===== src/rtl/octave_downsampler.sv =====
`default_nettype none
// ============================================================================
//  Module      : octave_downsampler
//  Description : Takes the blurred pixel stream from the upstream Gaussian
//                stage, skips the filter latency, and writes every pixel whose
//                column and row are both even into a half-resolution frame
//                buffer. One frame is captured per start pulse.
//  Revision    : 1.0  initial release
// ============================================================================
module octave_downsampler #(
    parameter int WIDTH  = 400,
    parameter int HEIGHT = 300,
    parameter int ADDR_W = 15
) (
    input  logic              clk,
    input  logic              rst,
    input  logic              start,
    input  logic [7:0]        pix_in,
    input  logic              pix_en,
    output logic              wr_en,
    output logic [ADDR_W-1:0] wr_addr,
    output logic [7:0]        wr_data,
    output logic              busy,
    output logic              done
);

    // Filter latency in accepted samples before the first valid centre pixel.
    localparam int LAT     = 2 * WIDTH + 2;
    localparam int PRIME_W = (LAT > 1)    ? $clog2(LAT)    : 1;
    localparam int CX_W    = (WIDTH > 1)  ? $clog2(WIDTH)  : 1;
    localparam int CY_W    = (HEIGHT > 1) ? $clog2(HEIGHT) : 1;

    localparam logic [PRIME_W-1:0] PRIME_LAST = PRIME_W'(LAT - 1);
    localparam logic [CX_W-1:0]    CX_LAST    = CX_W'(WIDTH - 1);
    localparam logic [CY_W-1:0]    CY_LAST    = CY_W'(HEIGHT - 1);

    localparam logic [1:0] S_IDLE   = 2'd0;
    localparam logic [1:0] S_PRIME  = 2'd1;
    localparam logic [1:0] S_ACTIVE = 2'd2;
    localparam logic [1:0] S_DONE   = 2'd3;

    logic [1:0]         state_q,   state_d;
    logic [PRIME_W-1:0] prime_q,   prime_d;
    logic [CX_W-1:0]    cx_q,      cx_d;
    logic [CY_W-1:0]    cy_q,      cy_d;
    logic [ADDR_W-1:0]  out_q,     out_d;
    logic               wr_en_q,   wr_en_d;
    logic [ADDR_W-1:0]  wr_addr_q, wr_addr_d;
    logic [7:0]         wr_data_q, wr_data_d;

    logic prime_last;
    logic cx_last;
    logic cy_last;
    logic keep;

    assign prime_last = (prime_q == PRIME_LAST);
    assign cx_last    = (cx_q == CX_LAST);
    assign cy_last    = (cy_q == CY_LAST);
    // Top-left pixel of every 2x2 block survives decimation.
    assign keep       = ~cx_q[0] & ~cy_q[0];

    // State register.
    always_ff @(posedge clk) begin
        if (rst) begin
            state_q <= S_IDLE;
        end else begin
            state_q <= state_d;
        end
    end

    // Next-state logic; start is only honoured from IDLE.
    always_comb begin
        state_d = state_q;
        case (state_q)
            S_IDLE: begin
                if (start) begin
                    state_d = S_PRIME;
                end
            end
            S_PRIME: begin
                if (pix_en && prime_last) begin
                    state_d = S_ACTIVE;
                end
            end
            S_ACTIVE: begin
                if (pix_en && cx_last && cy_last) begin
                    state_d = S_DONE;
                end
            end
            S_DONE: begin
                state_d = S_IDLE;
            end
            default: begin
                state_d = S_IDLE;
            end
        endcase
    end

    // Status outputs decoded from the current state.
    always_comb begin
        busy = (state_q == S_PRIME) || (state_q == S_ACTIVE);
        done = (state_q == S_DONE);
    end

    // Counter and write-port next values; the sample arriving with start is not counted.
    always_comb begin
        prime_d   = prime_q;
        cx_d      = cx_q;
        cy_d      = cy_q;
        out_d     = out_q;
        wr_en_d   = 1'b0;
        wr_addr_d = wr_addr_q;
        wr_data_d = wr_data_q;
        case (state_q)
            S_IDLE: begin
                if (start) begin
                    prime_d = '0;
                    cx_d    = '0;
                    cy_d    = '0;
                    out_d   = '0;
                end
            end
            S_PRIME: begin
                if (pix_en && !prime_last) begin
                    prime_d = prime_q + PRIME_W'(1);
                end
            end
            S_ACTIVE: begin
                if (pix_en) begin
                    if (keep) begin
                        wr_en_d   = 1'b1;
                        wr_addr_d = out_q;
                        wr_data_d = pix_in;
                        out_d     = out_q + ADDR_W'(1);
                    end
                    if (cx_last) begin
                        cx_d = '0;
                        cy_d = cy_last ? '0 : cy_q + CY_W'(1);
                    end else begin
                        cx_d = cx_q + CX_W'(1);
                    end
                end
            end
            default: begin
            end
        endcase
    end

    // Counter and registered write-port storage.
    always_ff @(posedge clk) begin
        if (rst) begin
            prime_q   <= '0;
            cx_q      <= '0;
            cy_q      <= '0;
            out_q     <= '0;
            wr_en_q   <= 1'b0;
            wr_addr_q <= '0;
            wr_data_q <= '0;
        end else begin
            prime_q   <= prime_d;
            cx_q      <= cx_d;
            cy_q      <= cy_d;
            out_q     <= out_d;
            wr_en_q   <= wr_en_d;
            wr_addr_q <= wr_addr_d;
            wr_data_q <= wr_data_d;
        end
    end

    assign wr_en   = wr_en_q;
    assign wr_addr = wr_addr_q;
    assign wr_data = wr_data_q;

endmodule
`default_nettype wire


===== config.mk =====
export PLATFORM = asap7
export DESIGN_NAME = octave_downsampler
export DESIGN_NICKNAME = d
export VERILOG_FILES = /design/src/rtl/octave_downsampler.sv
export SDC_FILE = /design/constraint.sdc
export NUM_CORES = 1
export LEC_CHECK = 0
export BUFFER_PORTS_ARGS = -buffer_cell BUFx2_ASAP7_75t_R
export CAP_MARGIN = 20
export CORE_MARGIN = 1
export CORE_UTILIZATION = 35
export CORNER = TC
export CTS_BUF_LIST = BUFx4_ASAP7_75t_R
export CTS_CLUSTER_DIAMETER = 5
export DETAILED_ROUTE_END_ITERATION = 10
export PLACE_DENSITY = 0.53
export SYNTH_ARGS = -nofsm -noshare
export SYNTH_HDL_FRONTEND = slang
export SYNTH_SLANG_ARGS = --single-unit

===== constraint.sdc =====
# times in ps, capacitances in fF
create_clock -name clk -period 460 [get_ports clk]
set_input_delay 69 -clock clk [delete_from_list [all_inputs] [get_ports clk]]
set_output_delay 69 -clock clk [all_outputs]
set_load 10 [all_outputs]

# Word level (Yosys, flattened, before mapping)
# Index checks and enable logic that the tools add are counted.
# totals
ff_bits	69
latch_bits	0
mem_bits_rw	0
rom_bits	0
input_bits	12
output_inout_bits	26
n_memories	0
# op_classes
addsub	4
n_mul	0
div	0
n_lt_le_gt_ge	0
n_eq_ne	13
n_shift	0
mux	20
bitwise	5
n_reduce_logical	16
# op_table
op	n
9-bit 2-to-1 mux	6
15-bit 2-to-1 mux	3
9-bit one-hot mux with 2 select lines	2
15-bit one-hot mux with 2 select lines	1
10-bit 2-to-1 mux	2
10-bit one-hot mux with 2 select lines	1
9-bit by 1-bit adder with 9-bit output (second input constant)	2
9-bit equality test (second input constant)	2
15-bit by 1-bit adder with 15-bit output (second input constant)	1
2-bit inequality test (second input constant)	6
3-bit AND reduction	4
10-bit by 1-bit adder with 10-bit output (second input constant)	1
10-bit equality test (second input constant)	1
2-bit one-hot mux with 4 select lines	1
4-bit AND reduction	2
2-bit 2-to-1 mux	3
2-bit equality test (second input constant)	2
1-bit logical AND	4
1-bit NOT	4
2-bit nonzero test	2
3-bit OR reduction	1
2-bit by 1-bit equality test with 1-bit output (second input constant)	1
2-bit logical NOT	1
2-bit by 1-bit inequality test with 1-bit output (second input constant)	1
4 further kinds	4

# Longest topological paths before layout
# Gate-level depths: netlist of run 1.
# logic_depth
depth_word	5
mapped_depth	8
mapped_depth_nobuf	5

# Least setup slack after synthesis of run 1
# No wires, ideal clock.
# synth_path
path_kind	register to register
from	register cx_q[0]
to	register cy_q[7]
setup_time_ps	20.3
arrival_ps	283.3
setup_slack_ps	156.4
path_stages_with_launch	8
path_buffers	2
path_cell_list	DFFHQNx1 OR4x1 OR5x1 AO211x2 BUFx6f BUFx6f OAI21x1 AND3x1
# synth_between
elab_chain_cells	3
# synth_rtl
element	line_no	rtl
start, declared	44	logic [CX_W-1:0] cx_q, cx_d;
start signal, assigned	153	cx_q <= '0;
start signal, assigned	161	cx_q <= cx_d;
9-bit equality test	57	assign cx_last = (cx_q == CX_LAST);
2-bit inequality test (no line)	--	
4-bit AND reduction (no line)	--	
end signal, assigned	162	cy_q <= cy_d;
end, declared	45	logic [CY_W-1:0] cy_q, cy_d;
# Every way passes these cells.
# A chain may end at the register's enable or synchronous reset.

# Worst setup path after layout of run 1
# layout_path
from	register state_q[0]
to	register cy_q[8]
# layout_between
elab_chain_cells	3
# layout_rtl
element	line_no	rtl
start, declared	42	logic [1:0] state_q, state_d;
start signal, assigned	67	state_q <= state_d;
2-bit equality test or 2-bit logical NOT (tied branches)	114	case (state_q)
2-bit inequality test (no line) or 2-bit nonzero test (tied branches)	--	
4-bit AND reduction (no line)	--	
# Several ways; a longest one is shown, not always the timed one.

==> results of run 1 <==
-- sequential cells by signal (all words and copies together) (netlist names) --
| signal | cells |
|---|---|
| cy_q | 9 |
| state_q | 2 |
| wr_en | 1 |
| out_q | 15 |
| wr_data | 8 |
| wr_addr | 15 |
| prime_q | 10 |
| cx_q | 9 |
-- cell usage in the layout (no fill, tap or decap), types with 3 or more instances in the layout --
cell type and count:
OA211x2 30, BUFx4 10, AOI21x1 14, XNOR2x2 7, INVx1 54, OR5x1 6
AND2x2 10, AND4x1 4, AND5x1 3, AO21x1 9, NAND2x1 25, NOR2x1 5
OAI21x1 16, OA21x2 10, OR3x1 29, AOI211x1 3, AND3x1 19, OR4x1 14
BUFx2 37, OR2x2 22, DFFHQNx1 69
-- final cells by class --
class                      count  area [um2]
timing repair buffer          39       2.872
sequential                    69       20.12
inverter                      54       2.362
clock inverter                 5      0.3499
fill                         671       82.26
tap                           86       2.508
clock buffer                  10       1.021
multi-input combinational    235       24.55
-- synth_stat cells, drive strengths merged (14+ instances only) --
master	n	area [um2]
OAI21	16	1.866
BUF	19	1.531
OR3	29	2.537
OR2	22	1.925
NAND2	25	2.187
INV	54	2.362
AND3	19	1.662
DFFHQN	69	20.12
AOI21	14	1.633
OA211	30	3.499
OR4	14	1.429
-- stage by stage --
step	hold WS [ps]	setup WS [ps]	total power [mW]	util, %
global placement	58.61	124.9	0.2958	38.53
CTS	33.36	113.5	0.3973	39.53
finish	36.05	110.0	0.3941	39.53
floorplan	54.57	156.4	0.2854	-
global route	30.48	103.5	0.4077	39.53
detailed placement	59.27	119.1	0.2960	38.53
-- power by group --
group	total, mW	internal (mW)	switching (mW)
Sequential	0.196	0.190	0.00652
Clock	0.106	0.0428	0.0636
Combinational	0.0914	0.0301	0.0612
-- path summary, 6_finish.rpt --
path | from | depth (start not counted) | slack, ps | to
worst max-delay path | state_q[0]$_SDFFE_PP0P_ | 4 | 110 | cy_q[8]$_SDFFE_PP0P_
worst min-delay path | pix_in[0] | 2 | 36 | wr_data[0]$_SDFFE_PP0P_
worst max register to register | state_q[0]$_SDFFE_PP0P_ | 4 | 110 | cy_q[8]$_SDFFE_PP0P_
worst min register to register | out_q[11]$_SDFFE_PP0P_ | 1 | 60 | out_q[11]$_SDFFE_PP0P_
-- layer usage --
metal	GRT usage, %	up-vias
M7	0	-
M6	0	0
M5	2.529	0
M4	1.698	26
M3	10.70	137
M2	13.00	1742
M1	-	1361
-- cells by family after synthesis --
logic type	share of synthesized area [%]
AND/OR/NAND/NOR	26.69
AO/OA/AOI/OAI	20.89
flip-flops	41.43
XOR/XNOR	2.972
buffers and inverters	8.016
==> results_dict.tcl, run 1 <==
set metrics [dict create \
    cap_violations 0 \
    ys_async_sr_fraction_pct 0 \
    critPathMaxFanout 19 \
    holdCritPathClass "input port to flop" \
    drive_above_1_share_pct 33.74 \
    synth_cell_types 27 \
    io_pins 38 \
    skew_ps 3.438 \
    gp_congestion 0.5197 \
    fin_crit_sh_pct 76.08 \
    synth-main-ff-cell "DFFHQNx1" \
    rsz0062_at_grt "false" \
    drt-wirelength-per-cell_um 1.707 \
    antennaDiodeCount 0 \
    fin_nets 420 \
    ir_worst_vdd_mv 1.998 \
    synth_area_um2 48.57 \
    via_per_inst 6.558 \
    critical_path_class "flop to flop" \
    wl_m3_um 391 \
    hold_buffers 0 \
    placed_area_um2 52.42 \
    fp.dieW_um 13.78 \
    grt_max_degree 34 \
    setup_viol 0 \
    cts_setup_buffers 0 \
    hold_violations 0 \
    die_y_um 13.78 \
    dp_cells 483 \
    syn_nets 389 \
    route.vias.total 3266 \
    cp.required_ps 518 \
    leakage_nw 48.71 \
    hpwl_um 584.7 \
    drt-initial-drc-count 70 \
    drc 0 \
    area_growth_pct 10.75 \
    cp_num_buf_inv 1 \
    fmaxAchievable_mhz 2857 \
    power.density_nw_per_um2 7328 \
    clockBufferDepth 2 \
    period_needed_ps 350.0 \
    cts_tree "done" \
    drt_wl_total_um 850 \
    first_pass_iters 3 \
    dieArea_um2 189.9 \
    status "finished clean" \
    synth_seq_cells 69 \
    path_clk_slew_ps 23 \
    clock-root-buffer "BUFx4" \
    design_area_um2 53.79 \
    worstSkewPairLatency_ps 62 \
    ys_warn_count 1 \
    grt_usage_pct 5.698 \
    cts-resized-gates 0 \
    slowest_delay_ps 101 \
    cts_made_buffers 9 \
    crit_path_top_delay_cell "DFFHQNx1" \
    setup-tns-final_ps 0 \
    start_util_pct 35.70 \
    syn-instance-count 377 \
    stdcell_count 498 \
    cp-start-kind "flop" \
    wl_m2_um 383 \
    slew_headroom_pct 41.99 \
    grt_pass1_wl_um 1417 \
    crit_path_end_kind "flop" \
    top_layer "M5" \
    slew_viol_final 0 \
    core_um2 136.0 \
    postRouteAntennaNets 0 \
    port_buffers 37 \
    arrival_ps 408 \
    grt_overflow 0 \
    cts.sinks 69 \
    wl_m4_um 47 \
    tightest_slew_ps 185.6 \
    num_rows 43 \
    path_cells "INVx1 -> AO211x2 -> OR4x1 -> OA211x2" \
    synth.avg_cell_area_um2 0.1288 \
    yosysSeqAreaShare_pct 41.43 \
    grt_pass1_vias 3055 \
    ctsHtreeMaxLevel 3 \
    crit_family "compound AO/OA/AOI/OAI gates" \
]
Power figures use the tool's default switching activity.
==> run 2, diff against run 1 <==
- ABC_AREA: default -> 1
- clock period: 460 -> 365 ps (I/O delays scaled with it)
==> run 2 against run 1 <==
Die area increased by 8.7%. Largest cell class unchanged. Critical path depth increased by 1. Count of clock-buffer cells in the layout decreased by 1. Synthesized cell count increased by 17%. Via count increased by 8.1%.
==> results_dict.tcl, run 2 <==
set metrics [dict create \
    p_sw_mw 0.3370 \
    syn_nets 453 \
    route.vias.total 3529 \
    fin_nets 497 \
    worstSkewPairLatency_ps 64 \
    synthTopCellsByArea "DFFHQNx1, NAND2x1, OA21x2" \
    via_per_inst 6.084 \
    yosys.area.top_type "DFFHQNx1" \
    crit_path_top_delay_cell "DFFHQNx1" \
    synth.avg_cell_area_um2 0.1214 \
    fin_crit_sh_pct 95.37 \
    synth-main-ff-cell "DFFHQNx1" \
    drc 0 \
    gp_congestion 0.5201 \
    grt_pass1_vias 3359 \
    p_comb_share_pct 42.4 \
    holdCritPathClass "input port to flop" \
    clkPwrFrac_pct 19.3 \
    fp.dieW_um 14.37 \
    slew_viol_final 0 \
    path_cells "INVx3 -> NOR2x1 -> NOR2x1 -> INVx1 -> BUFx2" \
    drt_wl_total_um 963 \
    cp.required_ps 310 \
    slew_headroom_pct 57.39 \
    drt-initial-drc-count 92 \
    core_um2 149.6 \
    synthAdderAreaFrac_pct 0 \
    first_pass_iters 4 \
    cts_tree "done" \
    area_growth_pct 12.28 \
    drive_above_1_share_pct 26.33 \
    synth_area_um2 53.55 \
    tightest_slew_ps 136.4 \
    hpwl_um 698.2 \
    synth_seq_cells 69 \
    yosysMostFrequentCell "INVx1" \
    sw_frac_of_total_pct 44.69 \
    period_needed_ps 348.1 \
    synth_xor_xnor_area_share_pct 1.198 \
    clockBufferDepth 2 \
    dieArea_um2 206.5 \
    yosysSeqAreaShare_pct 37.57 \
    cts_made_buffers 9 \
    critPathMaxFanout 8 \
    cts_setup_buffers 0 \
    p_seq_share_pct 38.3 \
    synth_comb_area_leader "simple AND/OR/NAND/NOR gates" \
    ys_async_sr_fraction_pct 0 \
    grt_usage_pct 5.973 \
    internal-power_mw 0.4170 \
    synth_cell_types 29 \
    wl_m3_um 452 \
    cp_num_buf_inv 3 \
    placed_area_um2 58.60 \
    arrival_ps 293 \
    start_util_pct 35.80 \
    leakage_nw 51.91 \
    grt_max_degree 26 \
    hold_violations 0 \
    path_clk_slew_ps 26 \
    clock-root-buffer "BUFx4" \
    grt_overflow 0 \
    antennaDiodeCount 0 \
    cp_common_cell "NOR2x1" \
    design_area_um2 60.13 \
    final_common_cell "INVx1" \
    skew_ps 4.071 \
    status "finished clean" \
    wl_m4_um 41 \
    nFillCells 787 \
    postRouteAntennaNets 0 \
    crit_path_end_kind "primary output" \
    slowest_delay_ps 93 \
    die_y_um 14.37 \
    wl_m2_um 443 \
    seq_area_um2 20.12 \
    ys_warn_count 1 \
    hold_buffers 0 \
    io_pins 38 \
    multi_input_area_um2 29.22 \
    port_buffers 37 \
    setup-tns-final_ps 0 \
    rsz0062_at_grt "false" \
    grt_pass1_wl_um 1602 \
    synth-compound-area-share_pct 25.73 \
    syn-instance-count 441 \
    fmaxAchievable_mhz 2873 \
    crit_family "flip-flops" \
    cp-start-kind "flop" \
    synth_top_cell_area_share_pct 37.57 \
    setup_viol 0 \
    power.density_nw_per_um2 12540 \
    drt-wirelength-per-cell_um 1.660 \
    cts.sinks 69 \
    stdcell_count 580 \
    dp_cells 564 \
    cap_violations 0 \
    ctsHtreeMaxLevel 3 \
    ir_worst_vdd_mv 2.791 \
    num_rows 45 \
    synth-simple-area-share_pct 27.63 \
    final_cell_mix "INVx1, DFFHQNx1, NAND2x1" \
    critical_path_class "flop to primary output" \
    cts-resized-gates 0 \
    synth_commonest_cells "INVx1, DFFHQNx1, NAND2x1" \
]
==> run 2: cell count changes in the layout (fill, tap and decap cells not counted), moves of 8 or more <==
cell and change:
AO21x1 +11, AOI21x1 +17, INVx1 +17, NAND2x1 +29
NAND3x1 +8, NOR2x1 +44, OA211x2 -27, OA21x2 +33
OAI21x1 +11, OR2x2 -21, OR3x1 -21, OR4x1 -12
==> run 2: power groups by stage <==
stage	Combinational, mW	Clock, mW	Sequential, mW
2_1_floorplan	0.280	0	0.292
3_3_place_gp	0.322	0	0.299
3_5_place_dp	0.323	0	0.299
4_1_cts	0.324	0.150	0.289
5_1_grt	0.335	0.158	0.290
6_report	0.320	0.146	0.289
==> run 2: per-layer routing <==
layer  up-vias  part of all wire [%]  GRT usage, %
M7           -                     0             0
M3          90                    47         11.35
M1        1504                     -             -
M6           0                     0             0
M5           0                   2.6         2.321
M4          26                   4.3         1.770
M2        1909                    46         13.75
==> run 2: through the flow <==
step / total power [mW] / util (%) / hold slack [ps] / worst slack (ps)
final: 0.7540 / 40.19 / 10.91 / 16.91
after CTS: 0.7627 / 40.19 / 7.467 / 9.823
after detailed placement: 0.6223 / 39.17 / 53.20 / 56.33
after global placement: 0.6211 / 39.17 / 53.18 / 60.81
after global routing: 0.7830 / 40.19 / 4.450 / 0.1460
after floorplan: 0.5723 / - / 51.38 / 103.1
==> run 2: path summary, 6_finish.rpt <==
check                             endpoint  depth (start not counted)  slack [ps]                startpoint
hold reg to reg   wr_addr[14]$_SDFFE_PP0P_                          1          53  wr_addr[14]$_SDFFE_PP0P_
setup / recovery                      busy                          5          17   state_q[1]$_SDFFE_PP0P_
setup reg to reg    out_q[10]$_SDFFE_PP0P_                          8          56   state_q[1]$_SDFFE_PP0P_
hold / removal     wr_data[5]$_SDFFE_PP0P_                          2          11                 pix_in[5]
==> run 2: logic make-up (layout without fill, tap and decap cells) <==
family          Yosys count  count (layout)
flops                    69              69
compound gates          127             127
simple gates            156             156
xor+xnor                  4               4
buf+inv                  85             134
==> run 2: final cells by class <==
type                       count  area share, %
sequential                    69          33.46
multi-input combinational    287          48.59
inverter                      73          5.383
clock inverter                 7          1.018
tap                           90          4.365
clock buffer                   9          1.528
timing repair buffer          45          5.650
==> run 2: worst register-to-register path, stage delays in order (launching register included) <==
cell and delay [ps]:
DFFHQNx1 93, INVx3 25, NOR2x2 19, NOR2x2 31, NAND2x2 35, NOR2x2 26
NAND2x2 24, AND2x2 26, OA21x2 21
==> run 3, diff against run 2 <==
- CORE_UTILIZATION: 35 -> 61
- PLACE_DENSITY: 0.53 -> default
- PLACE_DENSITY_LB_ADDON: default -> 0.15
==> run 3 against run 2 <==
Flip-flop and latch count unchanged. Sequential share of layout area increased by 0.49 points. Clock power decreased by 4%. Combinational power decreased by 2%. Wire length decreased by 12%. Largest cell class unchanged.
==> results_dict.tcl, run 3 (synthesized netlist as in run 2, its figures left out) <==
set metrics [dict create \
    status "finished clean" \
    ir_worst_vdd_mv 3.878 \
    critPathMaxFanout 8 \
    cts-resized-gates 0 \
    clock-root-buffer "BUFx4" \
    m3_usage_pct 17.74 \
    cts.sinks 69 \
    holdCritPathClass "input port to flop" \
    port_buffers 37 \
    drive_above_1_share_pct 26.02 \
    dieArea_um2 129.3 \
    cp-start-kind "flop" \
    cts_setup_buffers 0 \
    use_m2_pct 19.40 \
    tightest_slew_ps 112.0 \
    cp.required_ps 310 \
    via_per_inst 6.394 \
    grt_usage_pct 8.685 \
    stdcell_count 556 \
    drt-wirelength-per-cell_um 1.522 \
    cts_tree "done" \
    route.vias.total 3555 \
    placed_area_um2 57.78 \
    nFillCells 476 \
    io_pins 38 \
    path_cells "INVx3 -> NOR2x1 -> NOR2x1 -> INVx1 -> BUFx2" \
    hold_violations 0 \
    slew_headroom_pct 65.01 \
    first_pass_iters 3 \
    gp_congestion 0.5230 \
    grt.busiest_layer "M2" \
    slew_viol_final 0 \
    grtUsagem4_pct 2.906 \
    drt-initial-drc-count 46 \
    cap_violations 0 \
    die_y_um 11.37 \
    setup-tns-final_ps 0 \
    area_growth_pct 10.67 \
    worstSkewPairLatency_ps 62 \
    arrival_ps 290 \
    cp_num_buf_inv 3 \
    hold_slack_ps 13.42 \
    design_area_um2 59.27 \
    final_cell_mix "INVx1, DFFHQNx1, NAND2x1" \
    crit_path_end_kind "primary output" \
    crit_family "flip-flops" \
    antennaDiodeCount 0 \
    drc 0 \
    hold_buffers 0 \
    leakage_nw 51.57 \
    power.density_nw_per_um2 12540 \
    start_util_pct 62.44 \
    path_clk_slew_ps 24 \
    skew_ps 3.861 \
    ctsHtreeMaxLevel 3 \
    crit_path_top_delay_cell "DFFHQNx1" \
    rsz0062_at_grt "false" \
    grt_pass1_vias 3449 \
    drt_wl_total_um 846 \
    period_needed_ps 344.3 \
    grt_overflow 0 \
    setup_viol 0 \
    clockBufferDepth 2 \
    fin_crit_sh_pct 94.32 \
    fp.dieW_um 11.37 \
    slowest_delay_ps 93 \
    dp_cells 540 \
    cts_made_buffers 9 \
    critical_path_class "flop to primary output" \
    num_rows 34 \
    grt_pass1_wl_um 1466 \
    fmaxAchievable_mhz 2905 \
    cp_common_cell "NOR2x1" \
    core_um2 85.76 \
    final_common_cell "INVx1" \
    hpwl_um 640 \
    postRouteAntennaNets 0 \
    final_util_pct 69.11 \
    fin_nets 495 \
    grt_max_degree 28 \
]
-- run 3: metrics by stage --
stage | total power [mW] | worst slack, ps
3_5_place_dp | 0.6149 | 59.81
3_3_place_gp | 0.6136 | 63.50
6_report | 0.7432 | 20.73
4_1_cts | 0.7474 | 19.75
5_1_grt | 0.7665 | 13.12
2_1_floorplan | 0.5723 | 103.1
-- run 3: final timing paths --
check	from	to	slack, ps	cells after the start
setup / recovery	state_q[1]$_SDFFE_PP0P_	busy	21	5
hold / removal	pix_in[7]	wr_data[7]$_SDFFE_PP0P_	13	2
setup reg to reg	state_q[1]$_SDFFE_PP0P_	out_q[10]$_SDFFE_PP0P_	58	8
hold reg to reg	wr_addr[3]$_SDFFE_PP0P_	wr_addr[3]$_SDFFE_PP0P_	53	1
-- run 3: layout make-up --
class	instances	area, um2	share of cell area [%]
clock buffer	10	1.021	1.722
clock inverter	6	0.4666	0.7872
inverter	73	3.237	5.461
multi-input combinational	287	29.22	49.30
sequential	69	20.12	33.95
tap	68	1.983	3.346
timing repair buffer	43	3.222	5.437
-- run 3: report_power, final --
group | internal (mW) | total (mW) | switching, mW | leakage, nW
clock network | 0.0561 | 0.140 | 0.0837 | 1.71
registers | 0.269 | 0.290 | 0.0208 | 15.2
logic | 0.0921 | 0.313 | 0.221 | 34.7
total | 0.417 | 0.743 | 0.326 | 51.6
-- run 3: layer usage --
layer  wire length, um  vias to the layer above
M7                   0                        -
M6                   0                        0
M5                  19                        0
M4                  74                       22
M3                 409                      131
M2                 343                     1902
M1                   -                     1500
